`src/rtl/adder_result_accumulator.sv`:
```
// adder_result_accumulator
// Collects COUNT results from the 4-bit adder ({carry, sum}) into a
// saturating running total, then offers the frame total and an overflow
// flag downstream on a valid/ready handshake. All outputs are registered;
// in_ready and out_valid are pure decodes of the state register.
module adder_result_accumulator #(
  parameter int SUM_W = 4,
  parameter int ACC_W = 8,
  parameter int COUNT = 4
) (
  input  logic             clk,
  input  logic             rst,
  input  logic             in_valid,
  output logic             in_ready,
  input  logic [SUM_W-1:0] in_sum,
  input  logic             in_cout,
  output logic             out_valid,
  input  logic             out_ready,
  output logic [ACC_W-1:0] out_total,
  output logic             out_ovf
);

  localparam int CNT_W = $clog2(COUNT + 1);
  localparam logic [CNT_W-1:0] CNT_LAST = CNT_W'(COUNT - 1);
  localparam logic [CNT_W-1:0] CNT_FULL = CNT_W'(COUNT);

  typedef enum logic {
    ACCUM,
    DONE
  } state_e;

  state_e           state_q;
  logic [ACC_W-1:0] acc_q;
  logic [ACC_W-1:0] acc_d;
  logic [CNT_W-1:0] cnt_q;
  logic             ovf_q;
  logic             ovf_d;
  logic [ACC_W-1:0] total_q;
  logic             totalOvf_q;
  logic [SUM_W:0]   sample;
  logic [ACC_W:0]   sumWide;
  logic             lastSample;

  // Saturating add of the incoming sample, using one extra bit so an
  // overflow is detected instead of wrapping the accumulator.
  always_comb begin
    sample     = {in_cout, in_sum};
    sumWide    = {1'b0, acc_q} + (ACC_W + 1)'(sample);
    acc_d      = sumWide[ACC_W] ? '1 : sumWide[ACC_W-1:0];
    ovf_d      = ovf_q | sumWide[ACC_W];
    lastSample = (cnt_q == CNT_LAST);
  end

  // Frame FSM: accumulate while in ACCUM, latch the total into the output
  // registers on the last accept, hold it in DONE until downstream takes it.
  always_ff @(posedge clk) begin
    if (rst) begin
      state_q    <= ACCUM;
      acc_q      <= '0;
      cnt_q      <= '0;
      ovf_q      <= 1'b0;
      total_q    <= '0;
      totalOvf_q <= 1'b0;
    end else begin
      case (state_q)
        ACCUM: begin
          if (in_valid) begin
            acc_q <= acc_d;
            ovf_q <= ovf_d;
            if (lastSample) begin
              state_q    <= DONE;
              cnt_q      <= CNT_FULL;
              total_q    <= acc_d;
              totalOvf_q <= ovf_d;
            end else begin
              cnt_q <= cnt_q + 1'b1;
            end
          end
        end
        DONE: begin
          if (out_ready) begin
            state_q <= ACCUM;
            acc_q   <= '0;
            cnt_q   <= '0;
            ovf_q   <= 1'b0;
          end
        end
        default: begin
          state_q <= ACCUM;
        end
      endcase
    end
  end

  // Handshake flags decode the state alone, so neither ready path is
  // combinationally coupled to the neighbouring stages.
  always_comb begin
    in_ready  = (state_q == ACCUM);
    out_valid = (state_q == DONE);
    out_total = total_q;
    out_ovf   = totalOvf_q;
  end

endmodule
```
`config.mk`:
```
export PLATFORM = ihp-sg13g2
export DESIGN_NAME = adder_result_accumulator
export DESIGN_NICKNAME = d
export VERILOG_FILES = /design/src/rtl/adder_result_accumulator.sv
export SDC_FILE = /design/constraint.sdc
export NUM_CORES = 1
export LEC_CHECK = 0
export BUFFER_PORTS_ARGS = -buffer_cell sg13g2_buf_2
export CORE_MARGIN = 35
export CORE_UTILIZATION = 30
export DETAILED_ROUTE_END_ITERATION = 10
export RECOVER_POWER = 25
export SYNTH_ARGS = -nofsm -noshare
export SYNTH_HDL_FRONTEND = slang
export SYNTH_SLANG_ARGS = --single-unit
```
`constraint.sdc`:
```
create_clock -name clk -period 1.2 [get_ports clk]
set_input_delay 0.06 -clock clk [delete_from_list [all_inputs] [get_ports clk]]
set_output_delay 0.06 -clock clk [all_outputs]
set_load 0.01 [all_outputs]
```
==> results of run 1 <==
-- state kept, by name (all words and copies together) (netlist names) --
name / flops
out_total: 8
cnt_q: 3
acc_q: 8
out_ovf: 1
ovf_q: 1
out_valid: 1
-- cell families (layout without fill, tap and decap cells) --
| family | count (synthesis) | in the layout | share of synthesized area, % |
|---|---|---|---|
| XOR/XNOR | 5 | 5 | 3.22 |
| other | 1 | 22 | 0.322 |
| multiplexers | 3 | 3 | 2.41 |
| AND/OR/NAND/NOR | 65 | 65 | 25.4 |
| buffers and inverters | 7 | 53 | 2.82 |
| flip-flops | 22 | 22 | 47.8 |
| AO/OA/AOI/OAI | 42 | 42 | 18.0 |
-- repair_timing --
action / in CTS / in global routing
setup buffers: 3 / 2
setup endpoints to repair: 13 / 18
resized for setup: 1 / 2
pin swaps: 7 / 9
-- routing by layer --
| layer | global-route usage (%) | routed length (um) | vias up |
|---|---|---|---|
| Metal1 | - | - | 642 |
| Metal2 | 6.62 | 2510 | 496 |
| Metal3 | 4.27 | 2010 | 18 |
| Metal4 | 0 | 115 | 0 |
| Metal5 | 0 | 0 | - |
-- worst min-delay path by stage --
stage          cells past startpoint                        end
2_1_floorplan                      1  out_total[6]$_SDFFE_PP0P_
3_3_place_gp                       2      cnt_q[2]$_SDFFE_PP0P_
3_5_place_dp                       2      cnt_q[2]$_SDFFE_PP0P_
4_1_cts                            2      cnt_q[2]$_SDFFE_PP0P_
5_1_grt                            2      acc_q[7]$_SDFFE_PP0P_
6_report                           2      cnt_q[2]$_SDFFE_PP0P_
-- synth_stat cells (3+ instances only) --
library cell / instances
xnor2_1: 3
buf_1: 4
o21ai_1: 19
nor2_1: 21
and2_1: 4
nor3_1: 7
a22oi_1: 3
dfrbpq_1: 22
or2_1: 4
nand3_1: 6
nor2b_1: 3
a221oi_1: 3
mux2_1: 3
nand2_1: 10
a21oi_1: 16
-- final cells by class --
| type | count | share of cell area [%] |
|---|---|---|
| Clock buffer | 5 | 2.57 |
| Clock inverter | 2 | 0.386 |
| Inverter | 2 | 0.386 |
| Multi-Input combinational cell | 115 | 39.5 |
| Sequential cell | 22 | 38.4 |
| Tie cell | 22 | 5.66 |
| Timing Repair Buffer | 44 | 13.1 |
-- power by group through the flow --
stage	logic (mW)	registers (mW)	clock network, mW
after floorplan	0.0996	1.05	0
after global placement	0.149	1.05	0
after detailed placement	0.150	1.05	0
after CTS	0.157	1.04	0.340
after global routing	0.182	1.04	0.365
final	0.164	1.04	0.325
-- metrics by stage --
stage                     util, %  hold slack [ns]  area (sq um)   TNS, ns
after global placement       37.5            0.241          2700  -0.00655
after global routing         39.2           0.0368          2820     -2.77
after CTS                    39.0           0.0282          2810   -0.0245
after floorplan                 -            0.121          2410   -0.0222
after detailed placement     37.5            0.242          2700    -0.188
final                        39.2           0.0298          2820    -0.965
-- layout by cell type, fill, tap and decap left out --
cell / synthesis / layout
mux2_1: 3 / 3
tiehi: 1 / 22
nand2_2: 1 / 1
nor4_1: 1 / 1
buf_1: 4 / 24
dfrbpq_2: 0 / 2
nor2_1: 21 / 19
dfrbpq_1: 22 / 20
buf_4: 0 / 5
nor2_2: 1 / 3
a21o_1: 1 / 1
inv_1: 2 / 4
xnor2_1: 3 / 3
a22oi_1: 3 / 3
xor2_1: 2 / 2
nand2b_1: 2 / 2
a21oi_1: 16 / 16
nand4_1: 1 / 1
buf_8: 1 / 1
nor3_1: 7 / 7
a221oi_1: 3 / 3
and3_1: 1 / 1
buf_2: 0 / 19
nand2_1: 10 / 10
nand3_1: 6 / 6
nor4_2: 2 / 2
and2_1: 4 / 4
nor2b_1: 3 / 3
nor2b_2: 1 / 1
o21ai_1: 19 / 19
or2_1: 4 / 4
==> impl_results.md, run 1 <==
* Initial antenna violation count at 0
* CP Max Fanout at 7
* Synth unique cells at 28
* Synth top area share at between 40% and 50%
* Rows at 22
* CP arrival at about 1.4 ns
* Hold_buf cts at 0
* Hold path start: rst
* Worst R2R Path Depth at 8
* Leak pwr at 277 nW
* Reg-to-Reg Start: acc_q[1]$_SDFFE_PP0P_
* Ys Warns at 1
* Post-DR wirelength/cell at between 20 and 25 um
* Post-Syn Area at around 2300 sq um
* HPWL after DPL at 3660 um
* Post-DRT Antenna Nets at 0
* CTS Sinks at 22
* First-pass GRT wire length at approximately 7000 um
* Status: finished, violations left
* Seq/Total Area, Yosys at between 40 and 50%
* Total core area at between 7000 and 8000 sq um
* Startpoint Class: flip-flop
* Syn Inst Count at 145
* Synthesis-to-finish area growth at 25.0%
* CP Depth at 8
* Number of port buffers at 19
* DR pass1 iterations at 4
* Setup WS pre-CTS at -0.0361 ns
* Final setup vio count at 17
* Cells along the critical path: a22oi_1, o21ai_1, a221oi_1, buf_1, nor4_2, buf_2, o21ai_1, a21oi_1
* Share of post-route cells with drive strength above 1 at between 10% and 20%
* Final nets at roughly 220
* Post-layout minimum cycle time at about 1.3 ns
* Rel. slew slack at between 80% and 90%
* Largest net degree at the start of global routing at 9
* Critical Path Sink: acc_q[0]$_SDFFE_PP0P_
* Sw frac at 18.0%
* Fin crit share at 108%
* Final std cells w/o fill at between 200 and 250
* Tap cells at 0
* PwrDens at ~540 nW/um^2
* MaxCap Viol Count at 0
* CTS Root Cell: buf_4
* Sw power at about 0.27 mW
* CTS max path bufs at 2
* I/O pin cnt at 20
* TritonCTS clock tree: built
* Max IR drop VDD at ~2400 uV
* WP buf/inv at 2
* Register area at ~1100 sq um
* Die H at between 150 and 200 um
* Max stage delay on crit path at 0.20 ns
* H-tree depth at 2
* Ys flop type: dfrbpq_1
* Slowest-stage cell, CP: dfrbpq_2
* Flop2flop setup slack at -0.1 ns
* Leading post-synthesis cells by cell area: dfrbpq_1 48%, o21ai_1 7.6%, nor2_1 6.8%
* Via count at 1156
* Die Wd at ~160 um
* Fillcell total at between 400 and 500
* GRT overflow at 0
* # DRC at 0
* Vias per inst at roughly 5.5
* WP data required at roughly 1.3 ns
* Ant diodes at 0
* Clock Power Share at between 20% and 30%
* Total count of hold-check failures in the final report at 0
* Setup crit end kind: flip-flop
* Worst slew pin tran at about 0.26 ns
* Total Power at approximately 1.5 mW
* Internal Power at roughly 1.3 mW
* GP Congestion at between 0.4 and 0.5
* Failing checks: negative setup slack
* Initial Util at 31.4%
* Dominant cell type by area after synthesis: dfrbpq_1
* Avg Inst Size Synth at roughly 16 sq um
* Most frequent cell on the critical path: o21ai_1
* Hold/Removal Path Class: in -> reg
* Multi-input logic area at between 1000 and 1500 sq um
* Placed Cells at 200
* Number of global-route vias before repair at 1170
* Clock Skew at roughly 0.0036 ns
* Later-pin clock latency in the skew report at approximately 0.2 ns
* Critical path startpoint: acc_q[1]$_SDFFE_PP0P_
* DR iter-0 viols at 34
* Highest clock rate at ~770 MHz
* Part of the power in combinational logic at 10.8%
* RR Endpoint: acc_q[0]$_SDFFE_PP0P_
* CTS clk-pin slew, worst paths at approximately 0.040 ns
* Wirelength, routed at about 4600 um
* Setup ws final at -0.0957 ns
* Power share of the sequential group at about two thirds
* CTS buffer count at 5
* RSZ-0062 raised after global routing: true
* Slew Limit Fails at 0
* Max-fanout violation count at 0
* Flops & latches, synth at 22
* Die area at between 20000 and 25000 sq um
* Family with the most delay on the worst path: compound AO/OA/AOI/OAI gates
* Total GRT Usage at under 10%
* Crit Path Class: reg -> reg
Note: power is estimated with default switching activity, not from simulation.
==> inputs of run 2 (changes only) <==
==> constraint.sdc (replaced) <==
create_clock -name clk -period 1.2 [get_ports clk]
set_input_delay 0.18 -clock clk [delete_from_list [all_inputs] [get_ports clk]]
set_output_delay 0.18 -clock clk [all_outputs]
set_load 0.01 [all_outputs]
==> run 2 against run 1 <==
- the flow still finishes with violations (negative setup slack)
- sequential power about the same
- clock skew is 0.0011 ns higher
- first-iteration DRC count rose by 21%
- final area up 2.9%
- combinational power about the same
- sequential share of layout area decreased by 1.1 points
- sequential cell count unchanged
- register-to-register slack better by 0.02 ns
- largest power group unchanged
==> impl_results.md, run 2 (synthesized netlist as in run 1, its figures left out) <==
* Status: finished, violations left
* Failing checks: negative setup slack
* Hold/Removal Path Class: in -> reg
* Startpoint Class: flip-flop
* Share of post-route cells with drive strength above 1 at between 10% and 20%
* GRT overflow at 0
* Leak pwr at approximately 270 nW
* Hold path start: rst
* Setup crit end kind: flip-flop
* Hold depth at 2
* Rows at 22
* PwrDens at between 500 and 600 nW/um^2
* Initial Util at a little under a third
* Initial antenna violation count at 0
* WL Metal3 at 2050 um
* Max-fanout violation count at 0
* H-tree depth at 2
* CTS Sinks at 22
* Hold WS at between 0.15 and 0.2 ns
* Wire length on Metal2 at approximately 2600 um
* TritonCTS clock tree: built
* Flop2flop setup slack at -0.08 ns
* CTS max path bufs at 2
* Clock Skew at 0.00469 ns
* RR Endpoint: acc_q[4]$_SDFFE_PP0P_
* Fin area at just under 3000 sq um
* Crit Path Class: reg -> reg
* Total count of hold-check failures in the final report at 0
* Most frequent cells in the layout: 28 x buf_1, 22 x tiehi, 20 x dfrbpq_1
* Metal4 routed WL at 67 um
* Post-DR wirelength/cell at approximately 22 um
* Number of port buffers at 19
* Wirelength, routed at 4740 um
* Critical path startpoint: acc_q[1]$_SDFFE_PP0P_
* Tap cells at 0
* Final nets at roughly 230
* Reg-to-Reg Start: acc_q[1]$_SDFFE_PP0P_
* # DRC at 0
* Hold endpoint: acc_q[7]$_SDFFE_PP0P_
* GP Congestion at 0.480
* Highest clock rate at 783 MHz
* Most common cell after layout, fill and taps aside: buf_1
* Later-pin clock latency in the skew report at 0.19 ns
* Multi-input logic area at about 1200 sq um
* CTS buffer count at 5
* Final setup vio count at 15
* Area after DPL at roughly 2700 sq um
* HPWL after DPL at between 3000 and 4000 um
* Fin crit share at 106%
* Via count at 1179
* Hold_buf cts at 0
* First-pass GRT wire length at around 7300 um
* Slew Limit Fails at 0
* RSZ-0062 raised after global routing: true
* Largest net degree at the start of global routing at 9
* Max IR drop VDD at about 5000 uV
* Post-DRT Antenna Nets at 0
* CP Max Fanout at 4
* Setup ws final at -0.0765 ns
* CP arrival at around 1.3 ns
* Die H at 157 um
* Worst R2R Path Depth at 7
* Fillcell total at 485
* WP data required at about 1.3 ns
* Total GRT Usage at under 10%
* Register area at around 1100 sq um
* Die area at ~25000 sq um
* Vias per inst at 5.43
* Die Wd at between 150 and 200 um
* CTS clk-pin slew, worst paths at 0.05 ns
* DR iter-0 viols at about 40
* Synthesis-to-finish area growth at 28.6%
* Worst slew pin tran at 0.234 ns
* Total core area at a little over 7000 sq um
* Top Metal Used: Metal4
* MaxCap Viol Count at 0
* Post-layout minimum cycle time at around 1.3 ns
* Number of global-route vias before repair at roughly 1200
* Rel. slew slack at about nine tenths
* Final std cells w/o fill at approximately 220
* Placed Cells at 206
* Ant diodes at 0
* DR pass1 iterations at 4
* I/O pin cnt at 20
* CTS Root Cell: buf_4
run 2: what timing repair did:
| action | 4_1_cts | 5_1_grt |
|---|---|---|
| endpoints found under the hold margin | 0 | 0 |
| gates resized for setup | 5 | 7 |
| setup buffers | 2 | 3 |
| endpoints found under the setup margin | 17 | 18 |
| gates cloned | 0 | 0 |
| pin swaps | 14 | 7 |
run 2: layout make-up:
| class | count | area share [%] |
|---|---|---|
| multi-input cells | 115 | 40.0 |
| flip-flops and latches | 22 | 37.3 |
| clock buffers | 6 | 2.75 |
| repair buffers | 48 | 13.7 |
| clock inverters | 2 | 0.375 |
| tie cells | 22 | 5.50 |
| inverters | 2 | 0.375 |
run 2: critical path: stages, from the launching register on:
cell and delay, ns:
dfrbpq_2 0.20, a22oi_1 0.09, o21ai_1 0.17, a221oi_1 0.16
nor4_2 0.22, buf_2 0.14, nor2_2 0.04, a221oi_1 0.12
run 2: layer usage:
layer	vias to the layer above	global-route usage, %
Metal5	-	0
Metal4	0	0
Metal3	16	4.46
Metal2	510	6.51
Metal1	653	-
run 2: power breakdown:
part           switching [mW]  internal (mW)  total [mW]
registers              0.0155           1.02        1.04
logic                  0.0945         0.0708       0.165
clock network           0.171          0.168       0.339
total                   0.281           1.26        1.54
run 2: through the flow:
step	utilization [%]	setup slack (ns)	TNS, ns	total power, mW
2_1_floorplan	-	-0.0222	-0.0222	1.15
3_3_place_gp	38.1	-0.0835	-0.720	1.20
3_5_place_dp	38.1	-0.114	-1.20	1.21
4_1_cts	39.9	-0.0583	-0.286	1.55
5_1_grt	40.4	-0.182	-2.07	1.60
6_report	40.4	-0.0765	-0.480	1.54
run 2: worst max path at each step:
| stage | endpoint | slack (ns) | cells after the start |
|---|---|---|---|
| after floorplan | acc_q[4]$_SDFFE_PP0P_ | -0.02 | 7 |
| after global placement | acc_q[6]$_SDFFE_PP0P_ | -0.08 | 8 |
| after detailed placement | acc_q[4]$_SDFFE_PP0P_ | -0.11 | 8 |
| after CTS | acc_q[4]$_SDFFE_PP0P_ | -0.06 | 7 |
| after global routing | acc_q[4]$_SDFFE_PP0P_ | -0.18 | 7 |
| final | acc_q[4]$_SDFFE_PP0P_ | -0.08 | 7 |
==> inputs of run 3 (changes only) <==
Settings changed: REMOVE_ABC_BUFFERS set to 1.
==> run 3 against run 2 <==
- first-iteration DRC count fell by 41%
- the run still ends with negative setup slack unresolved
- sequential cell count stayed put
- die area stayed put
- critical path depth is the same
- clock skew is 0.0029 ns higher
- highest routed layer unchanged
- non-clock buffer count grew 3
==> impl_results.md, run 3 (synthesized netlist as in run 1, its figures left out) <==
* Die Wd at 157 um
* Die area at ~25000 sq um
* Vias per inst at 5.28
* Post-layout minimum cycle time at about 1.3 ns
* # DRC at 0
* Final nets at 228
* Hold_buf cts at 0
* Reg-to-Reg Start: acc_q[1]$_SDFFE_PP0P_
* Failing checks: negative setup slack
* H-tree depth at 2
* Max-fanout violation count at 0
* Critical path startpoint: acc_q[1]$_SDFFE_PP0P_
* Rows at 22
* Die H at ~160 um
* Ant diodes at 0
* Leak pwr at roughly 270 nW
* Total count of hold-check failures in the final report at 0
* Grt peak-use layer: Metal2
* Worst R2R Path Depth at 7
* Slew Limit Fails at 0
* Wirelength, routed at 4750 um
* Critical Path Sink: acc_q[6]$_SDFFE_PP0P_
* Worst slew pin tran at 0.275 ns
* Cells along the critical path: a22oi_1, o21ai_1, a221oi_1, buf_1, nor4_2, mux2_1, and3_1
* Share of post-route cells with drive strength above 1 at about 16%
* Hold WS at about 0.14 ns
* Status: finished, violations left
* PwrDens at 533 nW/um^2
* CTS buffer count at 5
* RSZ-0062 raised after global routing: true
* Fillcell total at between 400 and 500
* CTS Sinks at 22
* Post-DRT Antenna Nets at 0
* Initial antenna violation count at 0
* Max IR drop VDD at between 3000 and 4000 uV
* Register area at 1080 sq um
* Number of global-route vias before repair at 1200
* Via count at roughly 1200
* Setup crit end kind: flip-flop
* Core Util, Final at ~40%
* Rel. slew slack at about nine tenths
* MaxCap Viol Count at 0
* Slowest-stage cell, CP: dfrbpq_2
* Most common cell after layout, fill and taps aside: buf_1
* Setup WS pre-CTS at -0.119 ns
* Later-pin clock latency in the skew report at ~0.20 ns
* Most frequent cells in the layout: 32 x buf_1, 22 x tiehi, 21 x dfrbpq_1
* Clock Skew at around 0.0076 ns
* First-pass GRT wire length at 7260 um
* Startpoint Class: flip-flop
* RR Endpoint: acc_q[6]$_SDFFE_PP0P_
* WP data required at approximately 1.3 ns
* Setup ws final at -0.0909 ns
* GP Congestion at about 0.5
* Fin crit share at 108%
* Synthesis-to-finish area growth at 27.6%
* DR iter-0 viols at 24
* Placed Cells at 209
* Grt Metal4 use at 0%
* Total GRT Usage at 2.71%
* Hold/Removal Path Class: in -> reg
* Post-DR wirelength/cell at 21.7 um
* Final setup vio count at 13
* Fin area at around 2900 sq um
* TritonCTS clock tree: built
* Final std cells w/o fill at 219
* GR Util Metal2 at under 10%
* Crit Path Class: reg -> reg
* I/O pin cnt at 20
* DR pass1 iterations at 4
* CTS clk-pin slew, worst paths at about 0.050 ns
* CTS max path bufs at 2
* Initial Util at between 30% and 40%
* Max stage delay on crit path at roughly 0.2 ns
* Number of port buffers at 19
* Largest net degree at the start of global routing at 9
* CP Max Fanout at 3
* HPWL after DPL at 3810 um
* GRT overflow at 0
* Flop2flop setup slack at -0.09 ns
* Tap cells at 0
* CTS Root Cell: buf_4
* Multi-input logic area at around 1100 sq um
* Highest clock rate at 775 MHz
* Area after DPL at between 2000 and 3000 sq um
* Total core area at roughly 7200 sq um
* CP arrival at about 1.4 ns
* GR Metal3 Demand/Resource at roughly 4.5%
## run 3: critical path, delay by kind of cell, from the launching register on
kind	cells	cell delay, ns
and+or+nand+nor	2	0.26
DFF	1	0.20
muxes	1	0.20
AOI/OAI and AO/OA	3	0.42
buffers and inverters	1	0.12
## run 3: repair_timing
action | CTS | global route
pin swaps | 6 | 15
setup endpoints to repair | 15 | 18
gates resized for setup | 2 | 3
cloned | 0 | 0
setup buffers | 2 | 1
## run 3: routing by layer
layer,up-vias,wire (um)
Metal2,487,2590
Metal5,-,0
Metal1,657,-
Metal3,12,2080
Metal4,0,73
## run 3: stage by stage
| stage | setup TNS, ns | total power, mW |
|---|---|---|
| after detailed placement | -1.20 | 1.21 |
| after CTS | -0.375 | 1.54 |
| after global placement | -0.594 | 1.21 |
| final | -0.703 | 1.54 |
| after floorplan | -1.29 | 1.14 |
| after global routing | -2.11 | 1.59 |
## run 3: power breakdown
part	total [mW]	switching, mW	internal (mW)
logic	0.169	0.0963	0.0728
clock network	0.331	0.172	0.159
registers	1.04	0.0144	1.02
total	1.54	0.283	1.25
## run 3: cell type report
class | instances | area share (%)
clock buffer | 5 | 2.52
clock inverter | 2 | 0.378
inverter | 2 | 0.378
multi-input combinational | 115 | 39.1
sequential | 22 | 37.5
tie | 22 | 5.55
timing repair buffer | 51 | 14.6
## run 3: worst min path at each step
stage	from	endpoint	slack (ns)	cells past startpoint
after floorplan	rst	acc_q[0]$_SDFFE_PP0P_	0.23	1
final	rst	acc_q[4]$_SDFFE_PP0P_	0.14	2
after global placement	ovf_q$_SDFFE_PP0P_	ovf_q$_SDFFE_PP0P_	0.30	2
after global routing	rst	acc_q[4]$_SDFFE_PP0P_	0.14	2
after CTS	rst	cnt_q[2]$_SDFFE_PP0P_	0.14	2
after detailed placement	ovf_q$_SDFFE_PP0P_	ovf_q$_SDFFE_PP0P_	0.30	2
